[config.mk]
export PLATFORM = asap7
export DESIGN_NAME = spm_datapath_gen
export DESIGN_NICKNAME = d
export VERILOG_FILES = /design/src/rtl/spm_dp_pkg.sv /design/src/rtl/spm_dp_mul.sv /design/src/rtl/spm_datapath_gen.sv
export SDC_FILE = /design/constraint.sdc
export NUM_CORES = 1
export LEC_CHECK = 0
export ABC_AREA = 1
export BUFFER_PORTS_ARGS = -buffer_cell BUFx2_ASAP7_75t_R
export CAP_MARGIN = 30
export CORE_ASPECT_RATIO = 0.9
export CORE_MARGIN = 1
export CORE_UTILIZATION = 55
export CORNER = TC
export DETAILED_ROUTE_END_ITERATION = 7
export GPL_TIMING_DRIVEN = 0
export PLACE_DENSITY = 0.81
export RECOVER_POWER = 50
export SLEW_MARGIN = 10
export SYNTH_ARGS = -nofsm -noshare
export SYNTH_HDL_FRONTEND = slang
export SYNTH_HIERARCHICAL = 1
export SYNTH_MINIMUM_KEEP_SIZE = 0
export SYNTH_SLANG_ARGS = --single-unit
[constraint.sdc]
# times in ps, capacitances in fF
create_clock -name clk -period 484 [get_ports clk]
set_clock_uncertainty 20 [all_clocks]
set_input_delay 48.4 -clock clk [delete_from_list [all_inputs] [get_ports clk]]
set_output_delay 48.4 -clock clk [all_outputs]
set_load 5 [all_outputs]
[src/rtl/spm_dp_pkg.sv]
// Shared encodings for the SPM datapath: ALU opcodes, bus_2 sources, multiplier states.
package spm_dp_pkg;

   localparam logic [3:0] ALU_NOP = 4'd0;
   localparam logic [3:0] ALU_ADD = 4'd1;
   localparam logic [3:0] ALU_SUB = 4'd2;
   localparam logic [3:0] ALU_AND = 4'd3;
   localparam logic [3:0] ALU_NOT = 4'd4;
   localparam logic [3:0] ALU_OR  = 4'd5;
   localparam logic [3:0] ALU_XOR = 4'd6;
   localparam logic [3:0] ALU_SHL = 4'd7;
   localparam logic [3:0] ALU_SHR = 4'd8;
   localparam logic [3:0] ALU_MUL = 4'd9;

   localparam logic [1:0] B2_ALU  = 2'd0;
   localparam logic [1:0] B2_BUS1 = 2'd1;
   localparam logic [1:0] B2_MEM  = 2'd2;
   localparam logic [1:0] B2_ZERO = 2'd3;

   typedef enum logic [1:0] {
      MUL_IDLE = 2'd0,
      MUL_RUN  = 2'd1,
      MUL_DONE = 2'd2
   } mul_state_t;

endpackage

[src/rtl/spm_dp_mul.sv]
// Shift-add multiplier: one multiplier bit per RUN cycle, DW RUN cycles, one DONE cycle.
module spm_dp_mul
   import spm_dp_pkg::*;
#(
   parameter int unsigned DW = 8
) (
   input  logic            clk,
   input  logic            rst,
   input  logic            start,
   input  logic [DW-1:0]   a,
   input  logic [DW-1:0]   b,
   output logic            busy,
   output logic            done,
   output logic [2*DW-1:0] product
);

   localparam int unsigned CW = $clog2(DW);

   mul_state_t      state, state_next;
   logic [2*DW-1:0] mcand, acc, acc_next;
   logic [DW-1:0]   mplier;
   logic [CW-1:0]   count;
   logic            last;

   assign last     = (count == CW'(DW - 1));
   assign acc_next = acc + (mplier[0] ? mcand : '0);

   always_ff @(posedge clk or negedge rst) begin
      if (!rst) state <= MUL_IDLE;
      else      state <= state_next;
   end

   always_comb begin
      state_next = state;
      busy       = 1'b0;
      done       = 1'b0;
      case (state)
         MUL_IDLE: if (start) state_next = MUL_RUN;
         MUL_RUN: begin
            busy = 1'b1;
            if (last) state_next = MUL_DONE;
         end
         MUL_DONE: begin
            done       = 1'b1;
            state_next = MUL_IDLE;
         end
         default: state_next = MUL_IDLE;
      endcase
   end

   // Product is only written on the last RUN cycle, so it holds between completions.
   always_ff @(posedge clk or negedge rst) begin
      if (!rst) begin
         mcand   <= '0;
         mplier  <= '0;
         acc     <= '0;
         count   <= '0;
         product <= '0;
      end else begin
         case (state)
            MUL_IDLE: if (start) begin
               mcand  <= (2*DW)'(a);
               mplier <= b;
               acc    <= '0;
               count  <= '0;
            end
            MUL_RUN: begin
               acc    <= acc_next;
               mcand  <= mcand << 1;
               mplier <= mplier >> 1;
               count  <= count + CW'(1);
               if (last) product <= acc_next;
            end
            default: ;
         endcase
      end
   end

endmodule

[src/rtl/spm_datapath_gen.sv]
// SPM CPU datapath: register file, PC/IR/Y/ADDR, Z/C/N flags and ALU.
// Define DP_MUL_EN to build the multi-cycle multiplier behind ALU op MUL.
module spm_datapath_gen
   import spm_dp_pkg::*;
#(
   parameter  int unsigned DW   = 8,
   parameter  int unsigned NREG = 4,
   localparam int unsigned SW   = $clog2(NREG + 1)
) (
   input  logic            clk,
   input  logic            rst,
   input  logic [NREG-1:0] load_reg,
   input  logic            load_pc,
   input  logic            inc_pc,
   input  logic            load_ir,
   input  logic            load_y,
   input  logic            load_addr,
   input  logic            load_flags,
   input  logic [SW-1:0]   sel_bus1,
   input  logic [1:0]      sel_bus2,
   input  logic [3:0]      alu_op,
   input  logic            mul_start,
   input  logic [DW-1:0]   mem_word,
   output logic [DW-1:0]   bus_1,
   output logic [DW-1:0]   ir_out,
   output logic [DW-1:0]   addr_out,
   output logic            z_out,
   output logic            c_out,
   output logic            n_out,
   output logic            mul_busy,
   output logic            mul_done
);

   logic [DW-1:0]   regs [NREG];
   logic [DW-1:0]   pc, y, bus_2, alu_res;
   logic            alu_c;
   logic [DW:0]     sum, diff;
   logic [2*DW-1:0] mul_product;

`ifdef DP_MUL_EN
   spm_dp_mul #(.DW(DW)) u_mul (
      .clk     (clk),
      .rst     (rst),
      .start   (mul_start),
      .a       (y),
      .b       (bus_1),
      .busy    (mul_busy),
      .done    (mul_done),
      .product (mul_product)
   );
`else
   logic unused_mul_start;
   assign unused_mul_start = mul_start;
   assign mul_busy         = 1'b0;
   assign mul_done         = 1'b0;
   assign mul_product      = '0;
`endif

   always_comb begin
      bus_1 = '0;
      for (int unsigned i = 0; i < NREG; i++)
         if (sel_bus1 == SW'(i)) bus_1 = regs[i];
      if (sel_bus1 == SW'(NREG)) bus_1 = pc;
   end

   always_comb begin
      case (sel_bus2)
         B2_ALU:  bus_2 = alu_res;
         B2_BUS1: bus_2 = bus_1;
         B2_MEM:  bus_2 = mem_word;
         B2_ZERO: bus_2 = '0;
         default: bus_2 = '0;
      endcase
   end

   assign sum  = {1'b0, y} + {1'b0, bus_1};
   assign diff = {1'b0, bus_1} - {1'b0, y};

   always_comb begin
      alu_res = '0;
      alu_c   = 1'b0;
      case (alu_op)
         ALU_ADD: {alu_c, alu_res} = sum;
         ALU_SUB: {alu_c, alu_res} = diff;
         ALU_AND: alu_res = y & bus_1;
         ALU_NOT: alu_res = ~bus_1;
         ALU_OR:  alu_res = y | bus_1;
         ALU_XOR: alu_res = y ^ bus_1;
         ALU_SHL: begin
            alu_res = {bus_1[DW-2:0], 1'b0};
            alu_c   = bus_1[DW-1];
         end
         ALU_SHR: begin
            alu_res = {1'b0, bus_1[DW-1:1]};
            alu_c   = bus_1[0];
         end
         ALU_MUL: begin
            alu_res = mul_product[DW-1:0];
            alu_c   = |mul_product[2*DW-1:DW];
         end
         default: ;
      endcase
   end

   always_ff @(posedge clk or negedge rst) begin
      if (!rst) begin
         for (int unsigned i = 0; i < NREG; i++) regs[i] <= '0;
         pc       <= '0;
         ir_out   <= '0;
         y        <= '0;
         addr_out <= '0;
         z_out    <= 1'b0;
         c_out    <= 1'b0;
         n_out    <= 1'b0;
      end else begin
         for (int unsigned i = 0; i < NREG; i++)
            if (load_reg[i]) regs[i] <= bus_2;
         if (load_pc)     pc <= bus_2;
         else if (inc_pc) pc <= pc + DW'(1);
         if (load_ir)   ir_out   <= bus_2;
         if (load_y)    y        <= bus_2;
         if (load_addr) addr_out <= bus_2;
         // Flags are frozen while the multiplier runs so the product's flags are not overwritten.
         if (load_flags && !mul_busy) begin
            z_out <= (alu_res == '0);
            c_out <= alu_c;
            n_out <= alu_res[DW-1];
         end
      end
   end

endmodule

==> results of run 1 <==
## per-stage QoR
stage	setup WS, ps	utilization	area [um2]
floorplan	5.07	-	82.2
global placement	-36.8	0.631	87.8
detailed placement	-43.6	0.635	88.4
CTS	5.52	0.654	91.1
global route	-0.0708	0.660	91.9
finish	17.9	0.660	91.9
## synth_stat cells, types with 3 or more instances
master	n
DFFASRHQNx1	67
INVx1	115
AND3x1	15
AOI221x1	3
NOR3x1	9
AO22x1	6
AND2x2	11
NAND3x1	29
OA21x2	42
NAND2x1	80
NOR2x1	65
OAI21x1	41
OR3x1	7
OAI22x1	5
NAND2x2	4
INVx2	4
BUFx2	24
AOI22x1	9
NOR2x2	9
AOI21x1	53
AO21x1	13
## final cells by class
class                      instances  area [um2]  share of cell area
inverter                         123        5.64              0.0614
tie                               69        3.02              0.0329
sequential                        67        25.4               0.276
buffer                            27        2.16              0.0235
clock buffer                      14        1.62              0.0176
clock inverter                     1      0.0729            0.000794
multi-input combinational        417        46.2               0.503
tap                               82        2.39              0.0260
timing repair buffer              68        5.34              0.0581
## worst reg2reg max path, stage by stage, from the launching register on
cell	delay, ps
DFFASRHQNx1	69
INVx2	17
NAND3x1	20
NAND3x1	23
OAI21x1	29
INVx2	17
FAx1	68
INVx1	18
AOI22x1	16
OAI21x1	12
NOR2x1	18
NAND3x1	19
AO22x1	28
AOI21x1	15
BUFx3	26
NAND2x1	11
OA21x2	23
## cells by family (layout without fill, tap and decap cells)
family                   after synthesis  in the layout  share of synthesized area
other                                  2             69                    0.00111
XOR/XNOR                               3              3                    0.00627
AO/OA/AOI/OAI                        178            178                      0.262
adder cells (fa/ha/maj)                2              2                    0.00516
AND/OR/NAND/NOR                      234            234                      0.306
buffers and inverters                150            233                     0.0979
flip-flops                            67             67                      0.321
## worst max-delay path by stage
| stage | cells after the start | start | endpoint |
|---|---|---|---|
| after floorplan | 17 | sel_bus1[0] | y[1]$_DFFE_PN0P_ |
| after global placement | 18 | sel_bus1[2] | addr_out[1]$_DFFE_PN0P_ |
| after detailed placement | 18 | sel_bus1[2] | ir_out[1]$_DFFE_PN0P_ |
| after CTS | 15 | pc[1]$_DFFE_PN0P_ | regs[22]$_DFFE_PN0P_ |
| after global routing | 16 | pc[0]$_DFFE_PN0P_ | ir_out[1]$_DFFE_PN0P_ |
| final | 16 | pc[0]$_DFFE_PN0P_ | y[1]$_DFFE_PN0P_ |
## routing by layer
layer | global-route usage | wire, um | up-vias
M1 | - | - | 2249
M2 | 0.245 | 596 | 3233
M3 | 0.218 | 855 | 373
M4 | 0.0267 | 191 | 51
M5 | 0.0281 | 41 | 0
M6 | 0 | 0 | 0
M7 | 0 | 0 | -
## where the power goes
group	leakage [uW]	switching, uW	internal (uW)	total [uW]
registers	0.0116	10.5	156	166
logic	0.0485	152	77.9	229
clock network	0.00207	55.4	60.5	116
## timing repair
item | CTS | global route
endpoints found under the hold margin | 27 | 2
setup buffers | 2 | 8
hold buffers | 10 | 2
resized for setup | 0 | 4
gates cloned | 0 | 0
pin swaps | 1 | 2
setup endpoints to repair | 2 | 27
## flip-flops by register name (all words and copies together) (netlist names)
signal and count:
y 8, c_out 1, pc 8, addr_out 8, ir_out 8, z_out 1, n_out 1, regs 32
==> metrics.md, run 1 <==
| Metric | Value |
|---|---|
| Outcome | `completed` |
| Pin count of the biggest net entering global routing | `29` |
| Final setup viols | `0` |
| Worst r2r src | `pc[0]$_DFFE_PN0P_` |
| Post-Place Cells | `831` |
| Synth top area cells | `DFFASRHQNx1 (32%), NAND2x1 (8.8%), AOI21x1 (7.8%)` |
| DIE WIDTH | `14.6 um` |
| Final hold violation count | `0` |
| Critical Path Source Type | `flip-flop` |
| DRT iter0 DRCs | `~130` |
| CP top delay family | `compound AO/OA/AOI/OAI gates` |
| Delay of the slowest cell on the worst path | `slightly below 70 ps` |
| Syn Area/Cell | `0.124 um2` |
| Hold Startpoint | `load_y` |
| Worst reg2reg endpoint | `y[1]$_DFFE_PN0P_` |
| CP arrival | `490 ps` |
| Max frequency | `2150 MHz` |
| Die ar. | `196 um2` |
| Die height | `13.4 um` |
| WL final | `1690 um` |
| Top FF cell, synth | `DFFASRHQNx1` |
| Slew at the pin with the worst max-slew slack | `about 130 ps` |
| Post-synthesis cell type count | `38` |
| Maximum fanout along the worst path | `3` |
| Pwr per Cell Area | `about 5600 nW/um2` |
| Layout fillers | `723` |
| Clock Path Buffers | `2` |
| CTS tree | `built` |
| Async S/R FF share, synth | `1.00` |
| Pwr Total | `between 500 and 600 uW` |
| Normalized max-slew margin | `0.589` |
| # diodes | `0` |
| Hold path endpoint | `y[5]$_DFFE_PN0P_` |
| Min-Delay Path Class | `input port to flip-flop` |
| Worst hold path depth | `3` |
| #FFs+latches synth | `67` |
| Share of the synthesized area in the top cell type | `0.321` |
| Syn Inst Count | `636` |
| I/O Buffers | `44` |
| CTS buffer count | `9` |
| CP dominant cell by count | `NAND3x1` |
| DR vias | `just under 6000` |
| Post-Syn Area | `around 80 um2` |
| Commonest non-fill, non-tap cell in the layout | `INVx1` |
| Worst Path Required | `508 ps` |
| CTS sink cnt | `between 60 and 70` |
| DRT antenna net count | `0` |
| Synth area leader | `DFFASRHQNx1` |
| Setup crit end kind | `flip-flop` |
| Final cell count without fillers | `868` |
| Maximum vdd drop | `0.00225 V` |
| Reg2Reg Setup Slack | `18 ps` |
| Fin crit share | `0.963` |
| Vias in the first global route | `5560` |
| Max Slew Vio Count | `0` |
| Row count | `41` |
| DRC viols | `0` |
| Clock transition at path regs | `22 ps` |
| Top Ports | `59` |
| Initial core utilization | `0.568` |
| Final net count | `slightly above 800` |
| Cell breakdown of the critical path | `INVx2 -> NAND3x1 -> NAND3x1 -> OAI21x1 -> INVx2 -> FAx1 -> INVx1 -> AOI22x1 -> OAI21x1 -> NOR2x1 -> NAND3x1 -> AO22x1 -> AOI21x1 -> BUFx3 -> NAND2x1 -> OA21x2` |
| Crit Path Class | `flip-flop to flip-flop` |
| Routed wire per std cell | `between 1.5 and 2 um` |
| Post-DR vias/cell | `6.80` |
| Synth warn | `32` |
| Core Region | `139 um2` |
| DR pass1 iterations | `4` |
| Sequential share of the synthesized area | `0.321` |
| Area delta synth->final | `16.2%` |
| Max-cap viol count | `0` |
| Critical Path Slowest Stage Cell | `DFFASRHQNx1` |
| Setup TNS Final | `0 ps` |
| Worst hold slack | `1.74 ps` |
| Clock Tree Root | `BUFx4` |
| Most frequent cells in the layout | `INVx1 (112), BUFx2 (84), NAND2x1 (80)` |
| HPWL after DPL | `1320 um` |
| Final min period | `466 ps` |
| Reg2reg path depth | `16` |
| First-pass GRT wire length | `2670 um` |
| H-tree Lvls | `3` |
| Worst-Skew Late Latency | `63 ps` |
| Gr ovfl total | `0` |
| GR Util All Layers | `0.106` |
| Buffers & Inverters on Critical Path | `4` |
| Ratio of cells with drive above 1 in the final layout | `0.252` |
| GP Congestion | `about 0.57` |
| Leakage Power | `0.0622 uW` |
Power figures use the tool's default switching activity.
==> run 2: changes to the inputs <==
--- a/config.mk
+++ b/config.mk
@@ -10,11 +10,11 @@
 export CAP_MARGIN = 30
 export CORE_ASPECT_RATIO = 0.9
 export CORE_MARGIN = 1
-export CORE_UTILIZATION = 55
+export CORE_UTILIZATION = 60
 export CORNER = TC
 export DETAILED_ROUTE_END_ITERATION = 7
 export GPL_TIMING_DRIVEN = 0
-export PLACE_DENSITY = 0.81
+export PLACE_DENSITY = 0.83
 export RECOVER_POWER = 50
 export SLEW_MARGIN = 10
 export SYNTH_ARGS = -nofsm -noshare
==> constraint.sdc (replaced) <==
# times in ps, capacitances in fF
create_clock -name clk -period 430 [get_ports clk]
set_clock_uncertainty 20 [all_clocks]
set_input_delay 43 -clock clk [delete_from_list [all_inputs] [get_ports clk]]
set_output_delay 43 -clock clk [all_outputs]
set_load 5 [all_outputs]
==> run 2 against run 1 <==
  * The run now ends with negative setup slack unresolved
  * Worst setup slack lost 38 ps
  * Global-route usage increased by 1.7 points
  * Die area fell by 7.2%
  * Combinational power up 26%
  * Via count is 4.5% higher
  * Critical path type unchanged
  * First-iteration DRC count fell by 0.75%
  * Cell area up 4.6%
  * Sequential share of layout area fell by 1.2 points
  * Non-clock buffer count up 36
  * Highest routed layer unchanged
==> metrics.md, run 2 (same netlist as run 1, synthesis figures left out) <==
| Metric | Value |
|---|---|
| Outcome | `complete, but fails checks` |
| Pint | `336 uW (+14%)` |
| Post-Place Cells | `829 (-0.24%)` |
| Maximum fanout along the worst path | `5 (+2)` |
| DIE WIDTH | `14.1 um (-3.7%)` |
| Worst-Skew Late Latency | `63 ps (about the same)` |
| Most frequent cells in the layout | `INVx1 (106), BUFx2 (85), NAND2x1 (69)` |
| CP arrival | `477 ps (-13 ps)` |
| Buffers & Inverters on Critical Path | `3 (-1)` |
| Worst hold path depth | `4 (+1)` |
| Crit Path Class | `flip-flop to flip-flop` |
| Final net count | `850 (+4.4%)` |
| Commonest non-fill, non-tap cell in the layout | `INVx1` |
| Clock power share | `0.201 (-0.026)` |
| M3 Wirelength | `918 um (+7.4%)` |
| Normalized max-slew margin | `0.605 (+0.0159)` |
| Worst r2r src | `pc[0]$_DFFE_PN0P_` |
| WL final | `1790 um (+6.0%)` |
| Reg2Reg Setup Slack | `-20 ps (-38 ps)` |
| Top Ports | `59 (unchanged)` |
| Setup TNS Final | `-359 ps (-359 ps)` |
| Ratio of cells with drive above 1 in the final layout | `0.305 (+0.0534)` |
| Max-cap viol count | `0 (unchanged)` |
| Min-Delay Path Class | `input port to flip-flop` |
| # diodes | `0 (unchanged)` |
| CP top delay family | `simple AND/OR/NAND/NOR gates` |
| Worst setup startpoint | `pc[0]$_DFFE_PN0P_` |
| Pwr per Cell Area | `6210 nW/um2 (+11%)` |
| Post-DR vias/cell | `6.84 (+0.52%)` |
| Cell breakdown of the critical path | `INVx2 -> NAND3x1 -> NAND3x1 -> NOR3x1 -> FAx1 -> NOR2x1 -> OAI21x1 -> INVx1 -> NAND2x1 -> AOI21x1 -> NAND2x1 -> AOI21x1 -> BUFx6f -> NAND2x1 -> OA21x2` |
| CTS buffer count | `9 (unchanged)` |
| Final hold violation count | `0 (unchanged)` |
| Worst Path Required | `457 ps (-51 ps)` |
| Worst reg2reg endpoint | `addr_out[4]$_DFFE_PN0P_` |
| Hold path endpoint | `n_out$_DFFE_PN0P_` |
| DRT antenna net count | `0 (unchanged)` |
| DRT iter0 DRCs | `133 (-0.75%)` |
| Critical Path Source Type | `flip-flop` |
| Max frequency | `2220 MHz (+3.5%)` |
| Critical Path Slowest Stage Cell | `DFFASRHQNx1` |
| Max reg flops | `32 (unchanged)` |
| DRC viols | `0 (unchanged)` |
| Area delta synth->final | `21.5%` |
| Final setup viols | `30 (+30)` |
| M4 routed WL | `238 um (+25%)` |
| Maximum vdd drop | `0.00249 V (+11%)` |
| Gr ovfl total | `0 (unchanged)` |
| HPWL after DPL | `1350 um (+2.2%)` |
| H-tree Lvls | `3 (unchanged)` |
| Layout fillers | `638 (-12%)` |
| CTS sink cnt | `67 (unchanged)` |
| CTS tree | `built` |
| Fin crit share | `1.05 (+0.0843)` |
| Pin count of the biggest net entering global routing | `30 (+3.4%)` |
| DR pass1 iterations | `4 (unchanged)` |
| Comb pwr share | `0.484 (+0.036)` |
| Slew at the pin with the worst max-slew slack | `126 ps (-5.10 ps)` |
| Design area | `96.1 um2 (+4.6%)` |
| DR vias | `6169 (+4.5%)` |
| Placed Area | `88.9 um2 (+0.49%)` |
| Delay of the slowest cell on the worst path | `67 ps (-2 ps)` |
| Biggest register | `regs` |
| Clock Tree Root | `BUFx4` |
| Core Region | `130 um2 (-6.6%)` |
| CP dominant cell by count | `NAND2x1` |
| Clock transition at path regs | `22 ps (about the same)` |
| Net Sw Power | `260 uW (+20%)` |
| Routed wire per std cell | `1.98 um (+2.0%)` |
| Final cell count without fillers | `902 (+3.9%)` |
| Net Sw Frac | `0.436 (+0.0108)` |
| Vias in the first global route | `5786 (+4.1%)` |
| I/O Buffers | `44 (unchanged)` |
| Failing checks | `negative setup slack` |
| Leakage Power | `0.0684 uW (+10%)` |
| Sequential cell fraction of total power | `0.315 (-0.010)` |
| M2 Wirelength | `593 um (-0.50%)` |
| Initial core utilization | `0.608 (+0.0403)` |
| Clock Path Buffers | `2 (unchanged)` |
| Die height | `12.9 um (-3.6%)` |
| First-pass GRT wire length | `2820 um (+5.4%)` |
| Hold Startpoint | `load_flags` |
| PnR worst setup slack | `-20.3 ps (-38.2 ps)` |
| Pwr Total | `596 uW (+17%)` |
| Final min period | `450 ps (-15.8 ps)` |
| Row count | `40 (-2.4%)` |
| Max Slew Vio Count | `0 (unchanged)` |
| GR Util All Layers | `0.123 (+0.0170)` |
| GP Congestion | `0.602 (+5.4%)` |
| Setup crit end kind | `flip-flop` |
| Reg2reg path depth | `15 (-1)` |
| RSZ-0062 raised after global routing | `true` |
| Die ar. | `182 um2 (-7.2%)` |
-- run 2: power by group through the flow --
stage | combinational (uW) | sequential, uW | clock, uW
4_1_cts | 270 | 187 | 121
3_3_place_gp | 247 | 191 | 0
2_1_floorplan | 211 | 190 | 0
3_5_place_dp | 253 | 191 | 0
5_1_grt | 300 | 189 | 126
6_report | 289 | 188 | 120
-- run 2: worst max path at each step --
stage / to / cells past startpoint
floorplan: y[1]$_DFFE_PN0P_ / 16
global placement: pc[5]$_DFFE_PN0P_ / 15
detailed placement: pc[5]$_DFFE_PN0P_ / 15
CTS: pc[6]$_DFFE_PN0P_ / 15
global route: addr_out[4]$_DFFE_PN0P_ / 15
finish: addr_out[4]$_DFFE_PN0P_ / 15
-- run 2: worst reg2reg max path, stage delays in order, from the launching register on --
cell and delay [ps]:
DFFASRHQNx1 67, INVx2 17, NAND3x1 14, NAND3x1 32, NOR3x1 31, FAx1 47
NOR2x1 24, OAI21x1 26, INVx1 17, NAND2x1 16, AOI21x1 12, NAND2x1 19
AOI21x1 18, BUFx6f 31, NAND2x1 21, OA21x2 23
-- run 2: layout make-up --
class                      count  area (um2)  area share
timing repair buffer         104        8.68      0.0903
sequential                    67        25.4       0.264
multi-input combinational    417        46.8       0.487
inverter                     123        5.85      0.0609
clock buffer                  11        1.20      0.0124
buffer                        27        2.49      0.0260
clock inverter                 4       0.306     0.00319
tie                           69        3.02      0.0314
tap                           80        2.33      0.0243
-- run 2: routing by layer --
metal / share of wire / up-vias / global-route usage
M6: 0 / 0 / 0
M5: 0.020 / 0 / 0.0264
M7: 0 / - / 0
M2: 0.33 / 3333 / 0.278
M1: - / 2323 / -
M3: 0.51 / 466 / 0.261
M4: 0.13 / 47 / 0.0331
-- run 2: repair_timing --
action | CTS | global route
pin swaps | 13 | 16
setup buffers | 24 | 19
hold buffers | 15 | 0
endpoints found under the setup margin | 56 | 54
hold endpoints to repair | 66 | 0
resized for setup | 3 | 17
-- run 2: metrics by stage --
step	utilization	hold slack (ps)	setup WS, ps
after global routing	0.739	1.42	-25.9
after detailed placement	0.683	38.7	-80.0
final	0.739	3.93	-20.3
after CTS	0.723	2.44	-0.986
after floorplan	-	1.84	-32.1
after global placement	0.679	38.6	-73.3
==> run 3: changes to the inputs <==
--- a/config.mk
+++ b/config.mk
@@ -8,13 +8,15 @@
 export ABC_AREA = 1
 export BUFFER_PORTS_ARGS = -buffer_cell BUFx2_ASAP7_75t_R
 export CAP_MARGIN = 30
+export CELL_PAD_IN_SITES_DETAIL_PLACEMENT = 0
+export CELL_PAD_IN_SITES_GLOBAL_PLACEMENT = 1
 export CORE_ASPECT_RATIO = 0.9
 export CORE_MARGIN = 1
-export CORE_UTILIZATION = 60
+export CORE_UTILIZATION = 48
 export CORNER = TC
 export DETAILED_ROUTE_END_ITERATION = 7
 export GPL_TIMING_DRIVEN = 0
-export PLACE_DENSITY = 0.83
+export PLACE_DENSITY = 0.84
 export RECOVER_POWER = 50
 export SLEW_MARGIN = 10
 export SYNTH_ARGS = -nofsm -noshare
==> run 3 against run 2 <==
  * The flow still finishes with violations (negative setup slack)
  * Sequential power hardly changed
  * Clock power grew 7%
  * First-iteration DRC count is 11% lower
  * Cell area increased by 2.2%
  * Maximum frequency grew 1.9%
  * Register-to-register slack gained 8 ps
  * Clock-buffer cell count shrank 2
  * Via count increased by 0.66%
==> metrics.md, run 3 (same netlist as run 1, synthesis figures left out) <==
| Metric | Value |
|---|---|
| Post-DR vias/cell | `6.73 (-1.6%)` |
| CTS sink cnt | `67 (unchanged)` |
| Final hold violation count | `0 (unchanged)` |
| Ratio of cells with drive above 1 in the final layout | `0.320 (+0.0144)` |
| Top Ports | `59 (unchanged)` |
| Maximum vdd drop | `0.00206 V (-17%)` |
| Worst-Skew Late Latency | `65 ps (+2 ps)` |
| Clock Path Buffers | `2 (unchanged)` |
| PnR worst setup slack | `-11.9 ps (+8.49 ps)` |
| Die ar. | `220 um2 (+21%)` |
| HPWL after DPL | `1400 um (+3.2%)` |
| Layout fillers | `866 (+36%)` |
| Most frequent cells in the layout | `INVx1 (107), BUFx2 (83), DFFASRHQNx1 (67), TIEHIx1 (67), NAND2x1 (66)` |
| Outcome | `complete, but fails checks` |
| Min-Delay Path Class | `input port to flip-flop` |
| Final setup viols | `39 (+30%)` |
| Crit Path Class | `flip-flop to flip-flop` |
| Max-cap viol count | `0 (unchanged)` |
| Worst r2r src | `pc[1]$_DFFE_PN0P_` |
| Slew at the pin with the worst max-slew slack | `123 ps (-3.63 ps)` |
| Vias in the first global route | `5621 (-2.9%)` |
| Worst Path Required | `458 ps (+2 ps)` |
| Final min period | `442 ps (-8.49 ps)` |
| Reg2Reg Setup Slack | `-12 ps (+8 ps)` |
| WL final | `1850 um (+3.5%)` |
| Worst setup startpoint | `pc[1]$_DFFE_PN0P_` |
| CTS tree | `built` |
| Pwr per Cell Area | `6220 nW/um2 (+0.27%)` |
| CTS buffer count | `9 (unchanged)` |
| Core Region | `160 um2 (+23%)` |
| Worst reg2reg endpoint | `addr_out[1]$_DFFE_PN0P_` |
| Biggest register | `regs` |
| DR vias | `6210 (+0.66%)` |
| Hold Startpoint | `load_pc` |
| Commonest non-fill, non-tap cell in the layout | `INVx1` |
| Failing checks | `negative setup slack` |
| Area delta synth->final | `24.2%` |
| CP arrival | `470 ps (-7 ps)` |
| Setup crit end kind | `flip-flop` |
| Worst hold path depth | `4 (unchanged)` |
| DR pass1 iterations | `3 (-1)` |
| Maximum fanout along the worst path | `6 (+1)` |
| Reg2reg path depth | `16 (+1)` |
| Max frequency | `2260 MHz (+1.9%)` |
| DRT antenna net count | `0 (unchanged)` |
| First-pass GRT wire length | `2890 um (+2.5%)` |
| H-tree Lvls | `3 (unchanged)` |
| RSZ-0062 raised after global routing | `true` |
| Pwr Total | `611 uW (+2.5%)` |
| Fin crit share | `1.03 (-0.0197)` |
| DRC viols | `0 (unchanged)` |
| GR Util All Layers | `0.105 (-0.0181)` |
| I/O Buffers | `44 (unchanged)` |
| Routed wire per std cell | `2.00 um (+1.2%)` |
| DRT iter0 DRCs | `119 (-11%)` |
| Max Slew Vio Count | `0 (unchanged)` |
| Clock Tree Root | `BUFx4` |
| Worst hold slack | `4.55 ps (+0.622 ps)` |
| Hold path endpoint | `pc[7]$_DFFE_PN0P_` |
| # diodes | `0 (unchanged)` |
| Die height | `14.2 um (+10%)` |
| DIE WIDTH | `15.5 um (+10%)` |
| Gr ovfl total | `0 (unchanged)` |
| Final net count | `862 (+1.4%)` |
| Normalized max-slew margin | `0.616 (+0.0114)` |
| Critical Path Source Type | `flip-flop` |
| Leakage Power | `0.0708 uW (+3.4%)` |
| Initial core utilization | `0.493 (-0.115)` |
| Pin count of the biggest net entering global routing | `27 (-10%)` |
| GP Congestion | `0.586 (-2.7%)` |
| Max reg flops | `32 (unchanged)` |
| Core Util, Final | `0.612 (-0.126)` |
| Clock transition at path regs | `26 ps (+4 ps)` |
| Row count | `44 (+10%)` |
[run 3: changes by cell type in the layout (fill, tap and decap cells not counted), sizes merged]
| cell | delta |
|---|---|
| BUF | +10 |
| CKINVDC | +2 |
| INV | +1 |
[run 3: worst max path at each step]
stage | to | slack [ps]
4_1_cts | addr_out[5]$_DFFE_PN0P_ | -4
3_5_place_dp | ir_out[5]$_DFFE_PN0P_ | -86
2_1_floorplan | y[1]$_DFFE_PN0P_ | -32
3_3_place_gp | pc[5]$_DFFE_PN0P_ | -84
6_report | addr_out[1]$_DFFE_PN0P_ | -12
5_1_grt | regs[25]$_DFFE_PN0P_ | -28
[run 3: per-layer routing]
layer / part of all wire / vias up / GRT usage / wire, um
M2: 0.38 / 3473 / 0.248 / 697
M1: - / 2348 / - / -
M7: 0 / - / 0 / 0
M3: 0.51 / 344 / 0.216 / 936
M6: 0 / 0 / 0 / 0
M5: 0.021 / 0 / 0.0222 / 39
M4: 0.094 / 45 / 0.0217 / 174
[run 3: critical path, stage by stage (launching register included)]
cell and delay (ps):
DFFASRHQNx1 67, INVx2 15, NAND3x1 17, NAND3x1 23, NOR2x2 27, INVx4 12
FAx1 57, INVx1 17, AOI22x1 15, OAI21x1 13, NOR2x1 16, NAND3x1 18
AO22x2 26, AOI21x1 13, BUFx6f 25, NAND2x1 15, OA21x2 23
[run 3: what timing repair did]
action	in CTS	in global routing
pin swaps	21	13
hold buffers	15	0
hold endpoints to repair	68	0
endpoints found under the setup margin	57	62
setup buffers	34	22
gates resized for setup	9	16
[run 3: where the power goes]
group	switching (uW)	internal (uW)	leakage, uW
Clock	79.9	48.4	0.00199
Combinational	182	113	0.0572
Sequential	12.1	175	0.0116
[run 3: final cells by class]
| type | instances | area, um2 | share of cell area |
|---|---|---|---|
| plain buffers | 27 | 2.51 | 0.0255 |
| flip-flops and latches | 67 | 25.4 | 0.259 |
| inverters | 123 | 5.83 | 0.0594 |
| multi-input cells | 417 | 47.0 | 0.479 |
| clock buffers | 9 | 0.919 | 0.00936 |
| clock inverters | 7 | 1.17 | 0.0119 |
| well taps | 88 | 2.57 | 0.0261 |
| tie cells | 69 | 3.02 | 0.0307 |
| repair buffers | 116 | 9.78 | 0.0996 |
[run 3: through the flow]
| step | cells | TNS [ps] | worst slack [ps] | instance area, um2 |
|---|---|---|---|---|
| finish | 923 | -238 | -11.9 | 98.2 |
| global route | 923 | -914 | -28.4 | 98.2 |
| CTS | 902 | -41.3 | -4.04 | 96.0 |
| detailed placement | 837 | -4010 | -86.3 | 89.1 |
| global placement | 835 | -3914 | -84.1 | 88.5 |
| floorplan | 703 | -1150 | -32.1 | 82.7 |
